<file path="src/rtl/fetch_ifid_stage.sv">
// Instruction fetch stage with PC, single-outstanding imem port and IF/ID register.
// Responses that arrive while IF/ID is stalled are parked in a one-entry hold buffer.
module fetch_ifid_stage #(
  parameter int unsigned     XLEN      = 32,
  parameter logic [XLEN-1:0] RESET_PC  = '0,
  parameter logic [XLEN-1:0] NOP_INSTR = XLEN'(32'h0000_0013)
) (
  input  logic            i_clk,
  input  logic            i_rst,
  input  logic            i_pc_write,
  input  logic            i_if_id_write,
  input  logic            i_redirect,
  input  logic [XLEN-1:0] i_redirect_pc,
  output logic            o_imem_req,
  output logic [XLEN-1:0] o_imem_addr,
  input  logic            i_imem_ready,
  input  logic            i_imem_rvalid,
  input  logic [XLEN-1:0] i_imem_rdata,
  output logic [XLEN-1:0] o_if_id_pc,
  output logic [XLEN-1:0] o_if_id_instr,
  output logic            o_if_id_valid,
  output logic [4:0]      o_if_id_rs1,
  output logic [4:0]      o_if_id_rs2
);

  typedef enum logic [1:0] {
    S_IDLE,
    S_WAIT,
    S_HOLD
  } state_t;

  state_t          state;
  logic [XLEN-1:0] pc;
  logic [XLEN-1:0] fetch_pc;
  logic            kill;
  logic [XLEN-1:0] hold_pc;
  logic [XLEN-1:0] hold_instr;
  logic            accept;
  logic [XLEN-1:0] redir_tgt;

  assign o_imem_req = (state == S_IDLE) & i_pc_write
                    & ~i_redirect & ~i_rst;
  assign o_imem_addr = pc;
  assign accept = o_imem_req & i_imem_ready;
  assign redir_tgt = i_redirect_pc & ~XLEN'(3);

  assign o_if_id_rs1 = o_if_id_instr[19:15];
  assign o_if_id_rs2 = o_if_id_instr[24:20];

  always_ff @(posedge i_clk or posedge i_rst) begin
    if (i_rst) begin
      state         <= S_IDLE;
      pc            <= RESET_PC;
      fetch_pc      <= '0;
      kill          <= 1'b0;
      hold_pc       <= '0;
      hold_instr    <= '0;
      o_if_id_pc    <= '0;
      o_if_id_instr <= NOP_INSTR;
      o_if_id_valid <= 1'b0;
    end else if (i_redirect) begin
      pc            <= redir_tgt;
      o_if_id_pc    <= '0;
      o_if_id_instr <= NOP_INSTR;
      o_if_id_valid <= 1'b0;
      unique case (state)
        S_WAIT: begin
          // A response in the redirect cycle belongs to the wrong path.
          if (i_imem_rvalid) begin
            state <= S_IDLE;
            kill  <= 1'b0;
          end else begin
            kill  <= 1'b1;
          end
        end
        S_HOLD:  state <= S_IDLE;
        default: state <= S_IDLE;
      endcase
    end else begin
      // Bubble by default; a delivery below overrides it.
      if (i_if_id_write) begin
        o_if_id_pc    <= '0;
        o_if_id_instr <= NOP_INSTR;
        o_if_id_valid <= 1'b0;
      end
      unique case (state)
        S_IDLE: begin
          if (accept) begin
            fetch_pc <= pc;
            pc       <= pc + XLEN'(4);
            state    <= S_WAIT;
          end
        end
        S_WAIT: begin
          if (i_imem_rvalid) begin
            if (kill) begin
              kill  <= 1'b0;
              state <= S_IDLE;
            end else if (i_if_id_write) begin
              o_if_id_pc    <= fetch_pc;
              o_if_id_instr <= i_imem_rdata;
              o_if_id_valid <= 1'b1;
              state         <= S_IDLE;
            end else begin
              hold_pc    <= fetch_pc;
              hold_instr <= i_imem_rdata;
              state      <= S_HOLD;
            end
          end
        end
        S_HOLD: begin
          if (i_if_id_write) begin
            o_if_id_pc    <= hold_pc;
            o_if_id_instr <= hold_instr;
            o_if_id_valid <= 1'b1;
            state         <= S_IDLE;
          end
        end
        default: state <= S_IDLE;
      endcase
    end
  end

endmodule
</file>
<file path="config.mk">
export PLATFORM = asap7
export DESIGN_NAME = fetch_ifid_stage
export DESIGN_NICKNAME = d
export VERILOG_FILES = /design/src/rtl/fetch_ifid_stage.sv
export SDC_FILE = /design/constraint.sdc
export NUM_CORES = 1
export LEC_CHECK = 0
export BUFFER_PORTS_ARGS = -buffer_cell BUFx4_ASAP7_75t_R
export CAP_MARGIN = 15
export CORE_ASPECT_RATIO = 0.7
export CORE_MARGIN = 2
export CORE_UTILIZATION = 26
export CORNER = BC
export CTS_BUF_LIST = BUFx4_ASAP7_75t_R BUFx8_ASAP7_75t_R BUFx16f_ASAP7_75t_R
export DETAILED_ROUTE_END_ITERATION = 10
export PLACE_DENSITY_LB_ADDON = 0.2
export SLEW_MARGIN = 15
export SYNTH_ARGS = -nofsm -noshare
export SYNTH_HDL_FRONTEND = slang
export SYNTH_SLANG_ARGS = --single-unit
export TNS_END_PERCENT = 5
</file>
<file path="constraint.sdc">
# times in ps, capacitances in fF
create_clock -name i_clk -period 805 [get_ports i_clk]
set_clock_uncertainty 15 [all_clocks]
set_input_delay 40.25 -clock i_clk [delete_from_list [all_inputs] [get_ports i_clk]]
set_output_delay 40.25 -clock i_clk [all_outputs]
set_load 0.5 [all_outputs]
</file>
# Yosys cells after proc, flatten, opt, wreduce, memory -nomap -nowiden
# Index checks and enable logic that the tools add are counted.
[word_totals] ff_bits=196 latchBits=0 ramBits=0 mem_bits_ro=0 input_bits=71 out_inout_bits=108 word_cells=69 mem_count=0
[op_classes] add_sub_neg=1 multipliers=0 n_div=0 n_lt_le_gt_ge=0 eq_ne=5 n_shift=0 mux=37 bitwise_logic=8 reduce_logical=9
[ops] cell="32-bit 2-to-1 mux" count=15
[ops] cell="32-bit case mux with 2 select lines" count=2
[ops] cell="32-bit by 3-bit adder with 32-bit output (second input constant)" count=1
[ops] cell="2-bit 2-to-1 mux" count=8
[ops] cell="1-bit 2-to-1 mux" count=10
[ops] cell="3-bit inequality test (second input constant)" count=2
[ops] cell="2-bit case mux with 3 select lines" count=1
[ops] cell="3-bit AND reduction" count=2
[ops] cell="2-bit nonzero test" count=3
[ops] cell="5-bit AND reduction" count=1
[ops] cell="1-bit AND" count=4
[ops] cell="1-bit NOT" count=4
[ops] cell="2-bit AND reduction" count=2
[ops] cell="2-bit by 1-bit equality test with 1-bit output (second input constant)" count=1
[ops] cell="2-bit equality test (second input constant)" count=1
[ops] cell="2-bit logical NOT" count=1
[ops] cell="2-bit inequality test (second input constant)" count=1
[ops] cell="1-bit case mux with 2 select lines" count=1

# Logic depth before layout (Yosys ltp)
# Gate-level depths: netlist (run 1).
[logic_depth] depth_word=8 ltp_mapped=8 depth_no_buf=5

# Least setup slack after synthesis (run 1)
# Ideal clock, no wire load.
[synth_timing] path_kind="input to register" from="input i_rst" to="register pc[7], in the netlist o_imem_addr[7]" setup_time_ps=14.7 arrival_ps=622.1 required_time_ps=775.3 path_slack_ps=153.1 cell_stages=6 path_buffers=2 path_cell_list="INVx1 AND5x1 BUFx2 BUFx2 AO21x1 AO21x1"
[synth_via] elab_chain_len=5
[synth_lines] element="start: declaration" line="9" rtl="input logic i_rst,"
[synth_lines] element="1-bit NOT" line="42" rtl="& ~i_redirect & ~i_rst;"
[synth_lines] element="1-bit AND" line="42"
[synth_lines] element="1-bit AND" line="44" rtl="assign accept = o_imem_req & i_imem_ready;"
[synth_lines] element="2-bit nonzero test (no source line)"
[synth_lines] element="2-bit AND reduction (no source line)"
[synth_lines] element="end signal: assignment" line="62" rtl="pc <= redir_tgt;"
[synth_lines] element="end signal: assignment" line="90" rtl="pc <= pc + XLEN'(4);"
[synth_lines] element="end: declaration" line="33" rtl="logic [XLEN-1:0] pc;"
# Every way passes these cells.
# A chain may end at the register's enable or synchronous reset.

# Worst setup path after layout (run 1)
[layout_timing] from="input i_redirect" to="register pc[8], in the netlist o_imem_addr[8]"
[layout_via] elab_chain_len=6 elab_cells_between_ends=8 classes_between="mux: 1; bitwise: 4; reduce/logical: 3"
[layout_lines] element="start: declaration" line="12" rtl="input logic i_redirect,"
[layout_lines] element="1-bit NOT (no source line)"
[layout_lines] element="1-bit AND (2 in series)" line="42"
[layout_lines] element="1-bit AND" line="44"
[layout_lines] element="2-bit nonzero test (no source line)"
[layout_lines] element="2-bit AND reduction (no source line)"
# Several ways; a longest one is shown, not always the timed one.

==> out/metrics.csv, run 1 <==
metric,value,unit
"Power, Total",0.896,mW
CTS tree,done,
critical-path maximum fanout,52,
core area,504,sq um
adder-cell share of the synthesized area,0,
die width,31.1,um
DR WL/cell,2.50,um
fin crit share,0.468,
status,"complete, no violations",
CTS sink count,190,
fin area,176,sq um
Initial Util,0.265,
setup bufs post-CTS,0,
number of buffers created by CTS,17,
Yosys reg bits,190,
RSZ-0062 raised after global routing,false,
leakage,89.3,nW
share of layout cells above drive strength 1,0.374,
Simple-Gate Fraction of Synth Area,0.157,
Pwr per Cell Area,5090,nW/um^2
Max-cap violations,0,
xor/xnor share of the synthesized area,0.00490,
vias in the first global route,9544,
sw frac,0.287,
Antenna Nets Post-Route,0,
Mapped Avg Cell Area,0.155,sq um
Slew Limit Fails,0,
nets@finish,1370,
Cells after Synth,866,
WL final,3.71,mm
Psw,0.257,mW
Logic pwr share,0.170,
worst endpoint data arrival time,405,ps
Internal,0.638,mW
worst skew pair latency,64,ps
final worst-path setup slack,428,ps
Syn. warnings,1,
Worst-path clk slew,11,ps
# setup viols final,0,
Placed Instances,1342,
dpl cell area,161,sq um
crit path kind,input port to flip-flop,
maximum vdd drop,2.80,mV
post-route insts no fill,1483,
Synth Cell Area,134,sq um
post-synth cell types,37,
clock tree root driver cell,BUFx8,
Compound-Gate Fraction of Synth Area,0.213,
DR iter-0 viols,255,
global placement routability congestion,0.529,
DRC,0,
Final Hold Fails,0,
dpl hpwl,2.44,mm
relative slew slack,0.291,
critical path data required time,833,ps
post-synthesis sequential area ratio,0.538,
fmax,2.65,GHz
Max H-tree Level,4,
share of total power in the clock network,0.417,
largest family of logic cells by synthesized area,compound AO/OA/AOI/OAI gates,
most frequent cells in the layout,"190 x DFFASRHQNx1, 190 x TIEHIx1, 175 x BUFx4, 139 x INVx1, 111 x BUFx2",
Worst setup SP type,input port,
pin count of the biggest net entering global routing,64,
I/O pins,179,
top cell type's share of synthesized area,0.538,
Least-Margin Pin Slew,227,ps
drt first pass iters,4,
Vias/cell,6.92,
gr usage total,0.0629,
Synth area leaders,"DFFASRHQNx1 54%, OA222x2 8.1%, NOR2x1 4.7%",
final setup TNS,0,ps
Die ar.,715,sq um
min Tclk post-route,377,ps
Max Root-Sink Buffers,2,
global-route congestion overflow total,0,
post-route core utilization,0.349,
crit path capture type,flip-flop,
chip height,23.0,um
Hold Slack,4.23,ps
ANT cells,0,
Synth area leader,DFFASRHQNx1,
Flop pwr share,0.413,
flop2flop setup slack,452,ps
FP Rows,69,
first-pass GRT wire length,5.65,mm
Vias,10255,
synthesis-to-layout area growth,31.5,%
buffers added on ports,174,
DP Worst Slack,376,ps
hold crit path type,input port to flip-flop,
## flip-flops by register name (all words and copies together), names as in the netlist
| register | flops |
|---|---|
| o_if_id_instr | 32 |
| kill | 1 |
| hold_instr | 32 |
| fetch_pc | 30 |
| o_if_id_valid | 1 |
| hold_pc | 30 |
| o_if_id_pc | 32 |
| o_imem_addr | 30 |
| state | 2 |
## worst max-delay path: stages
cell and delay, ps:
BUFx4 39, BUFx6f 47, INVx2 33, AND5x1 122, AND3x1 45, XNOR2x2 25, AO21x1 13
## power groups by stage
stage | Sequential [mW] | Clock [mW] | Combinational [mW]
after floorplan | 0.375 | 0 | 0.103
after global placement | 0.376 | 0 | 0.140
after detailed placement | 0.376 | 0 | 0.141
after CTS | 0.370 | 0.381 | 0.154
after global routing | 0.372 | 0.391 | 0.162
final | 0.370 | 0.374 | 0.153
## Yosys cell counts (all sizes together)
library cell  instances
OA222                62
AND2                 17
AOI211                2
AOI21                38
OA211                 5
OA21                 57
AO221                 5
BUF                  71
AO21                 34
INV                 141
XNOR2                 4
DFFASRHQN           190
AO22                  6
AND4                  4
AOI22                 1
NOR2                 72
AND3                 39
OR4                  10
OR3                  19
OR2                   8
OR5                   6
AND5                  2
NAND2                56
NOR3                  1
TIEHI                 1
TIELO                 1
AO32                 11
AO222                 3
## cell type report
class                      count  area [sq um]
fill                        2488           328
sequential                   190          72.0
tie                          192          8.40
clock buffer                  22          6.11
timing repair buffer         295          27.1
inverter                     141          6.21
multi-input combinational    462          50.4
clock inverter                 8         0.685
tap                          173          5.04
## routing by layer
layer | routed length [um] | global-route usage | up-vias
M1 | - | - | 3643
M2 | 1580 | 0.150 | 5975
M3 | 1740 | 0.119 | 501
M4 | 258 | 0.0231 | 136
M5 | 132 | 0.0163 | 0
M6 | 0 | 0 | 0
M7 | 0 | 0 | -
## worst paths after layout
check	start	endpoint	cells past startpoint
min reg2reg	hold_pc[8]	hold_pc[8]	1
max in group asynchronous	i_rst	o_if_id_instr[1]	6
min	i_imem_rdata[14]	o_if_id_instr[14]	5
max	i_redirect	o_imem_addr[8]	7
max reg2reg	state[0]	hold_instr[19]	7
min in group asynchronous	i_rst	o_imem_addr[17]	4
## cell families after synthesis
family          Yosys count
simple gates            234
compound gates          224
buf+inv                 212
flops                   190
xor+xnor                  4
other cells               2
## repair_timing
action | CTS | global route
endpoints found under the hold margin | 135 | 1
gates resized for setup | 0 | 0
hold buffers | 110 | 1
(Power assumes the default switching activity.)
==> inputs of run 2 (changes only) <==
--- a/config.mk
+++ b/config.mk
@@ -5,6 +5,7 @@
 export SDC_FILE = /design/constraint.sdc
 export NUM_CORES = 1
 export LEC_CHECK = 0
+export ABC_AREA = 1
 export BUFFER_PORTS_ARGS = -buffer_cell BUFx4_ASAP7_75t_R
 export CAP_MARGIN = 15
 export CORE_ASPECT_RATIO = 0.7
==> constraint.sdc (replaced) <==
# times in ps, capacitances in fF
create_clock -name i_clk -period 350 [get_ports i_clk]
set_clock_uncertainty 15 [all_clocks]
set_input_delay 17.5 -clock i_clk [delete_from_list [all_inputs] [get_ports i_clk]]
set_output_delay 17.5 -clock i_clk [all_outputs]
set_load 0.5 [all_outputs]
==> out/metrics.csv, run 2 <==
metric,value,unit,change
WL final,4.38,mm,+18%
largest registers,"hold_instr (32), o_if_id_instr (32), o_if_id_pc (32)",,
Synth area leaders,"DFFASRHQNx1 46%, OAI21x1 11%, INVx1 6.6%",,
GR Util M2,0.151,,+0.00192
crit path capture type,flip-flop,,
Die ar.,819,sq um,+15%
post-synth cell types,30,,-19%
Cells after Synth,1148,,+33%
chip height,24.6,um,+6.8%
gr usage total,0.0645,,+0.00158
Crit Reg-Reg Endpoint,hold_instr[2],,
Slew Limit Fails,0,,unchanged
Yosys reg bits,190,,unchanged
Synth area leader,DFFASRHQNx1,,
number of buffers created by CTS,17,,unchanged
worst skew pair latency,63,ps,-2 ps
vias in the first global route,11378,,+19%
FF-to-FF path depth,8,,+1
min Tclk post-route,277,ps,
most frequent cells in the layout,"271 x BUFx2, 235 x INVx1, 190 x DFFASRHQNx1, 190 x TIEHIx1, 175 x BUFx4",,
RSZ-0062 raised after global routing,false,,
CTS sink count,190,,unchanged
crit path to,hold_instr[2],,
GR Util M3,0.125,,+0.00606
Initial Util,0.265,,-0.000722
Max Root-Sink Buffers,2,,unchanged
DR WL/cell,2.26,um,-9.8%
ys async rst share,1.00,,unchanged
"top cells by count, synth","238 x INVx1, 190 x DFFASRHQNx1, 149 x OAI21x1, 99 x NOR2x1, 77 x NAND2x1",,
maximum vdd drop,5.11,mV,+83%
PostCTS Resize Cnt,0,,unchanged
FP Rows,75,,+8.7%
hold crit path type,input port to flip-flop,,
nets@finish,1812,,+32%
worst endpoint data arrival time,318,ps,-87 ps
leakage,105,nW,+18%
crit path kind,flip-flop to flip-flop,,
final setup TNS,0,ps,unchanged
worst r2r src,state[1],,
CTS tree,done,,
pin count of the biggest net entering global routing,65,,+1.6%
# setup viols final,0,,unchanged
critical path cell sequence,"INVx1, NOR2x1, INVx1, OR4x2, BUFx3, OAI21x1, OAI21x1, BUFx2",,
ys flop type,DFFASRHQNx1,,
global-route congestion overflow total,0,,unchanged
Antenna Nets Post-Route,0,,unchanged
drt first pass iters,3,,-1
die width,33.4,um,+7.2%
synthesis-to-layout area growth,34.1,%,
Vias,12184,,+19%
Synth Cell Area,157,sq um,+17%
crit-path max cell delay,62,ps,-60 ps
Vias/cell,6.27,,-9.3%
global placement routability congestion,0.550,,+3.9%
Final Hold Fails,0,,unchanged
Mapped Avg Cell Area,0.137,sq um,-12%
"commonest non-fill, non-tap cell in the layout",BUFx2,,
share of layout cells above drive strength 1,0.379,,+0.00509
hold buffer count at cts,271,,+150%
flop2flop setup slack,73,ps,-379 ps
post-synthesis sequential area ratio,0.459,,-0.0793
clock tree root driver cell,BUFx8,,
core area,593,sq um,+18%
buffers added on ports,174,,unchanged
ANT cells,0,,unchanged
I/O pins,179,,unchanged
final worst-path setup slack,73.2,ps,-355 ps
dpl hpwl,2.99,mm,+23%
DRC,0,,unchanged
CP startpoint,state[1],,
top-count cell post-synth,INVx1,,
Pwr per Cell Area,10500,nW/um^2,+110%
Syn. warnings,1,,unchanged
gr busiest metal,M2,,
first-pass GRT wire length,6.59,mm,+17%
CP max stage cell,OR4x2,,
Worst-path clk slew,13,ps,about the same
Max H-tree Level,4,,unchanged
critical path data required time,391,ps,-442 ps
Max-cap violations,0,,unchanged
Worst setup SP type,flip-flop,,
Hold Path Origin,i_imem_rvalid,,
relative slew slack,0.535,,+0.244
status,"complete, no violations",,
fin crit share,0.791,,
DP Worst Slack,93.1,ps,-283 ps
setup bufs post-CTS,0,,unchanged
Least-Margin Pin Slew,149,ps,-77.9 ps
DR iter-0 viols,155,,-39%
M4 GRT Util,0.0227,,-0.000377
top cell type's share of synthesized area,0.459,,-0.0793
critical-path maximum fanout,21,,-60%
fmax,3.61,GHz,
-- run 2: cell count changes in the layout (fill, tap and decap cells not counted), sizes merged, moves of 19 or more --
cell   change
BUF      +167
OAI21    +149
INV      +102
OA222     -62
AND2      +57
AO22      +53
AND3      -36
NOR2      +29
NAND2     +25
AOI21     -24
NAND3     +20
OR3       -19
-- run 2: area by class of cell --
type | count | area, sq um
Timing Repair Buffer | 464 | 39.6
Inverter | 240 | 10.6
Tie cell | 192 | 8.40
Clock buffer | 20 | 5.76
Fill cell | 3042 | 382
Multi-Input combinational cell | 636 | 67.3
Clock inverter | 12 | 1.21
Tap cell | 188 | 5.48
Sequential cell | 190 | 72.0
-- run 2: per-stage QoR --
stage	util	hold WS, ps	instances	area (sq um)	power [mW]
floorplan	-	3.09	1338	165	1.17
global placement	0.310	21.8	1639	184	1.27
detailed placement	0.310	21.8	1639	184	1.27
CTS	0.355	0.0247	1942	210	2.23
global route	0.355	1.82	1942	210	2.29
finish	0.355	3.74	1942	210	2.20
-- run 2: kinds of logic after synthesis --
kind of cell    Yosys count  synth area share
compound gates          342             0.247
buf+inv                 320             0.112
simple gates            283             0.171
flops                   190             0.459
xor+xnor                 11            0.0113
other cells               2          0.000558
-- run 2: worst min path at each step --
stage,to,slack [ps],depth (start not counted)
floorplan,hold_instr[10],3,2
global placement,hold_instr[9],22,3
detailed placement,hold_instr[22],22,3
CTS,hold_instr[4],0.02,7
global route,hold_instr[4],2,7
finish,hold_pc[31],4,4
-- run 2: power breakdown --
group          internal, mW  switching (mW)  leakage, nW  total (mW)
combinational         0.257           0.295         78.5       0.552
clock                 0.489           0.364         6.48       0.852
sequential            0.726          0.0743         20.3       0.801
-- run 2: worst max-delay path, delay by kind of cell (launching register included) --
| family | cells | cell delay (ps) |
|---|---|---|
| DFF | 1 | 47 |
| buffers and inverters | 4 | 83 |
| AOI/OAI and AO/OA | 2 | 28 |
| and+or+nand+nor | 2 | 77 |
-- run 2: routing by layer --
| metal | routed length (um) | vias up | share of wire |
|---|---|---|---|
| M7 | 0 | - | 0 |
| M6 | 0 | 0 | 0 |
| M5 | 154 | 0 | 0.035 |
| M4 | 301 | 170 | 0.069 |
| M3 | 2070 | 548 | 0.47 |
| M2 | 1850 | 6902 | 0.42 |
| M1 | - | 4564 | - |
==> inputs of run 3 (changes only) <==
==> constraint.sdc (replaced) <==
# times in ps, capacitances in fF
create_clock -name i_clk -period 262 [get_ports i_clk]
set_clock_uncertainty 15 [all_clocks]
set_input_delay 13.1 -clock i_clk [delete_from_list [all_inputs] [get_ports i_clk]]
set_output_delay 13.1 -clock i_clk [all_outputs]
set_load 0.5 [all_outputs]
==> out/metrics.csv, run 3 (same netlist as run 2, synthesis figures left out) <==
metric,value,unit,change
status,"complete, no violations",,
DRC,0,,unchanged
dpl hpwl,3.02,mm,+1.1%
critical path data required time,302,ps,-88 ps
Final Hold Fails,0,,unchanged
Max H-tree Level,4,,unchanged
DR WL/cell,2.25,um,-0.47%
Max Root-Sink Buffers,2,,unchanged
CTS tree,done,,
Least-Margin Pin Slew,152,ps,+3.07 ps
CTS sink count,190,,unchanged
fmax,4.10,GHz,+14%
FF-to-FF path depth,8,,unchanged
Die ar.,819,sq um,unchanged
share of layout cells above drive strength 1,0.400,,+0.0205
RSZ-0062 raised after global routing,false,,
critical-path maximum fanout,16,,-24%
post-route core utilization,0.366,,+0.0113
pin count of the biggest net entering global routing,65,,unchanged
nets@finish,1872,,+3.3%
clock tree root driver cell,BUFx8,,
Vias/cell,6.27,,about the same
leakage,110,nW,+4.3%
ANT cells,0,,unchanged
fin crit share,0.930,,+0.139
setup bufs post-CTS,0,,unchanged
die width,33.4,um,unchanged
Hold Crit Depth,6,,+2
Worst-path clk slew,13,ps,about the same
Hold Slack,3.54,ps,-0.200 ps
"commonest non-fill, non-tap cell in the layout",BUFx2,,
chip height,24.6,um,unchanged
WL final,4.50,mm,+2.6%
Max-cap violations,0,,unchanged
Antenna Nets Post-Route,0,,unchanged
drt first pass iters,4,,+1
# setup viols final,0,,unchanged
most frequent cells in the layout,"318 x BUFx2, 235 x INVx1, 190 x DFFASRHQNx1, 190 x TIEHIx1, 174 x BUFx4",,
hold buffer count at cts,318,,+17%
maximum vdd drop,7.84,mV,+53%
crit path capture type,flip-flop,,
FP Rows,75,,unchanged
Slew Limit Fails,0,,unchanged
core area,593,sq um,unchanged
global-route congestion overflow total,0,,unchanged
I/O pins,179,,unchanged
vias in the first global route,11755,,+3.3%
DR iter-0 viols,201,,+30%
relative slew slack,0.525,,-0.00960
worst skew pair latency,62,ps,about the same
hold crit path type,input port to flip-flop,,
synthesis-to-layout area growth,38.3,%,
Vias,12562,,+3.1%
gr usage total,0.0660,,+0.00153
number of buffers created by CTS,17,,unchanged
worst endpoint data arrival time,284,ps,-33 ps
crit path kind,flip-flop to flip-flop,,
global placement routability congestion,0.552,,+0.29%
buffers added on ports,174,,unchanged
Initial Util,0.265,,unchanged
PostCTS Resize Cnt,0,,unchanged
final setup TNS,0,ps,unchanged
first-pass GRT wire length,6.71,mm,+1.9%
largest registers,"hold_instr (32), o_if_id_instr (32), o_if_id_pc (32)",,
Pwr per Cell Area,13900,nW/um^2,+33%
min Tclk post-route,244,ps,-33.1 ps
Worst setup SP type,flip-flop,,
==> run 3: cell count changes in the layout (fill, tap and decap cells not counted) <==
cell / change
INVx4: +1
BUFx4: -1
CKINVDCx5p33: +5
INVx2: -2
BUFx6f: +9
BUFx8: -1
INVx3: -1
CKINVDCx8: +1
CKINVDCx6p67: +1
BUFx2: +47
INVx5: -3
BUFx3: +4
==> run 3: final cells by class <==
| class | count | area [sq um] |
|---|---|---|
| clock buffer | 18 | 5.48 |
| multi-input combinational | 636 | 67.3 |
| timing repair buffer | 524 | 44.7 |
| fill | 2993 | 376 |
| clock inverter | 14 | 3.08 |
| tap | 188 | 5.48 |
| tie | 192 | 8.40 |
| inverter | 240 | 10.6 |
| sequential | 190 | 72.0 |
==> run 3: report_power, final <==
group | leakage (nW) | total, mW | internal, mW | switching (mW)
registers | 20.3 | 1.07 | 0.970 | 0.0965
clock network | 6.68 | 1.18 | 0.643 | 0.536
logic | 82.8 | 0.771 | 0.366 | 0.406
==> run 3: worst paths after layout <==
check / from / end / slack, ps
setup reg to reg: state[1] / hold_instr[26] / 18
setup / recovery: state[1] / hold_instr[26] / 18
max in group asynchronous: i_rst / o_if_id_instr[1] / 124
hold / removal: i_redirect_pc[2] / o_imem_addr[2] / 4
min in group asynchronous: i_rst / fetch_pc[4] / 6
hold reg to reg: fetch_pc[10] / hold_pc[10] / 18
==> run 3: metrics by stage <==
step / cell area (sq um) / power [mW] / instances / setup WS, ps
after global placement: 185 / 1.71 / 1652 / 39.4
after detailed placement: 185 / 1.71 / 1652 / 38.4
after CTS: 217 / 3.04 / 2002 / 22.7
after floorplan: 165 / 1.56 / 1338 / 65.1
after global routing: 217 / 3.12 / 2002 / 7.99
final: 217 / 3.02 / 2002 / 18.4
==> run 3: metal layers <==
| layer | part of all wire | global-route usage | wire length [um] |
|---|---|---|---|
| M3 | 0.47 | 0.128 | 2120 |
| M7 | 0 | 0 | 0 |
| M5 | 0.038 | 0.0167 | 171 |
| M6 | 0 | 0 | 0 |
| M2 | 0.43 | 0.157 | 1940 |
| M4 | 0.059 | 0.0195 | 264 |
==> run 3: worst max-delay path, stage by stage, from the launching register on <==
cell         delay, ps
DFFASRHQNx1         48
INVx1               12
NOR2x1              16
INVx1               13
OR4x2               55
BUFx6f              31
OAI21x1             14
OAI21x1             11
BUFx2               15
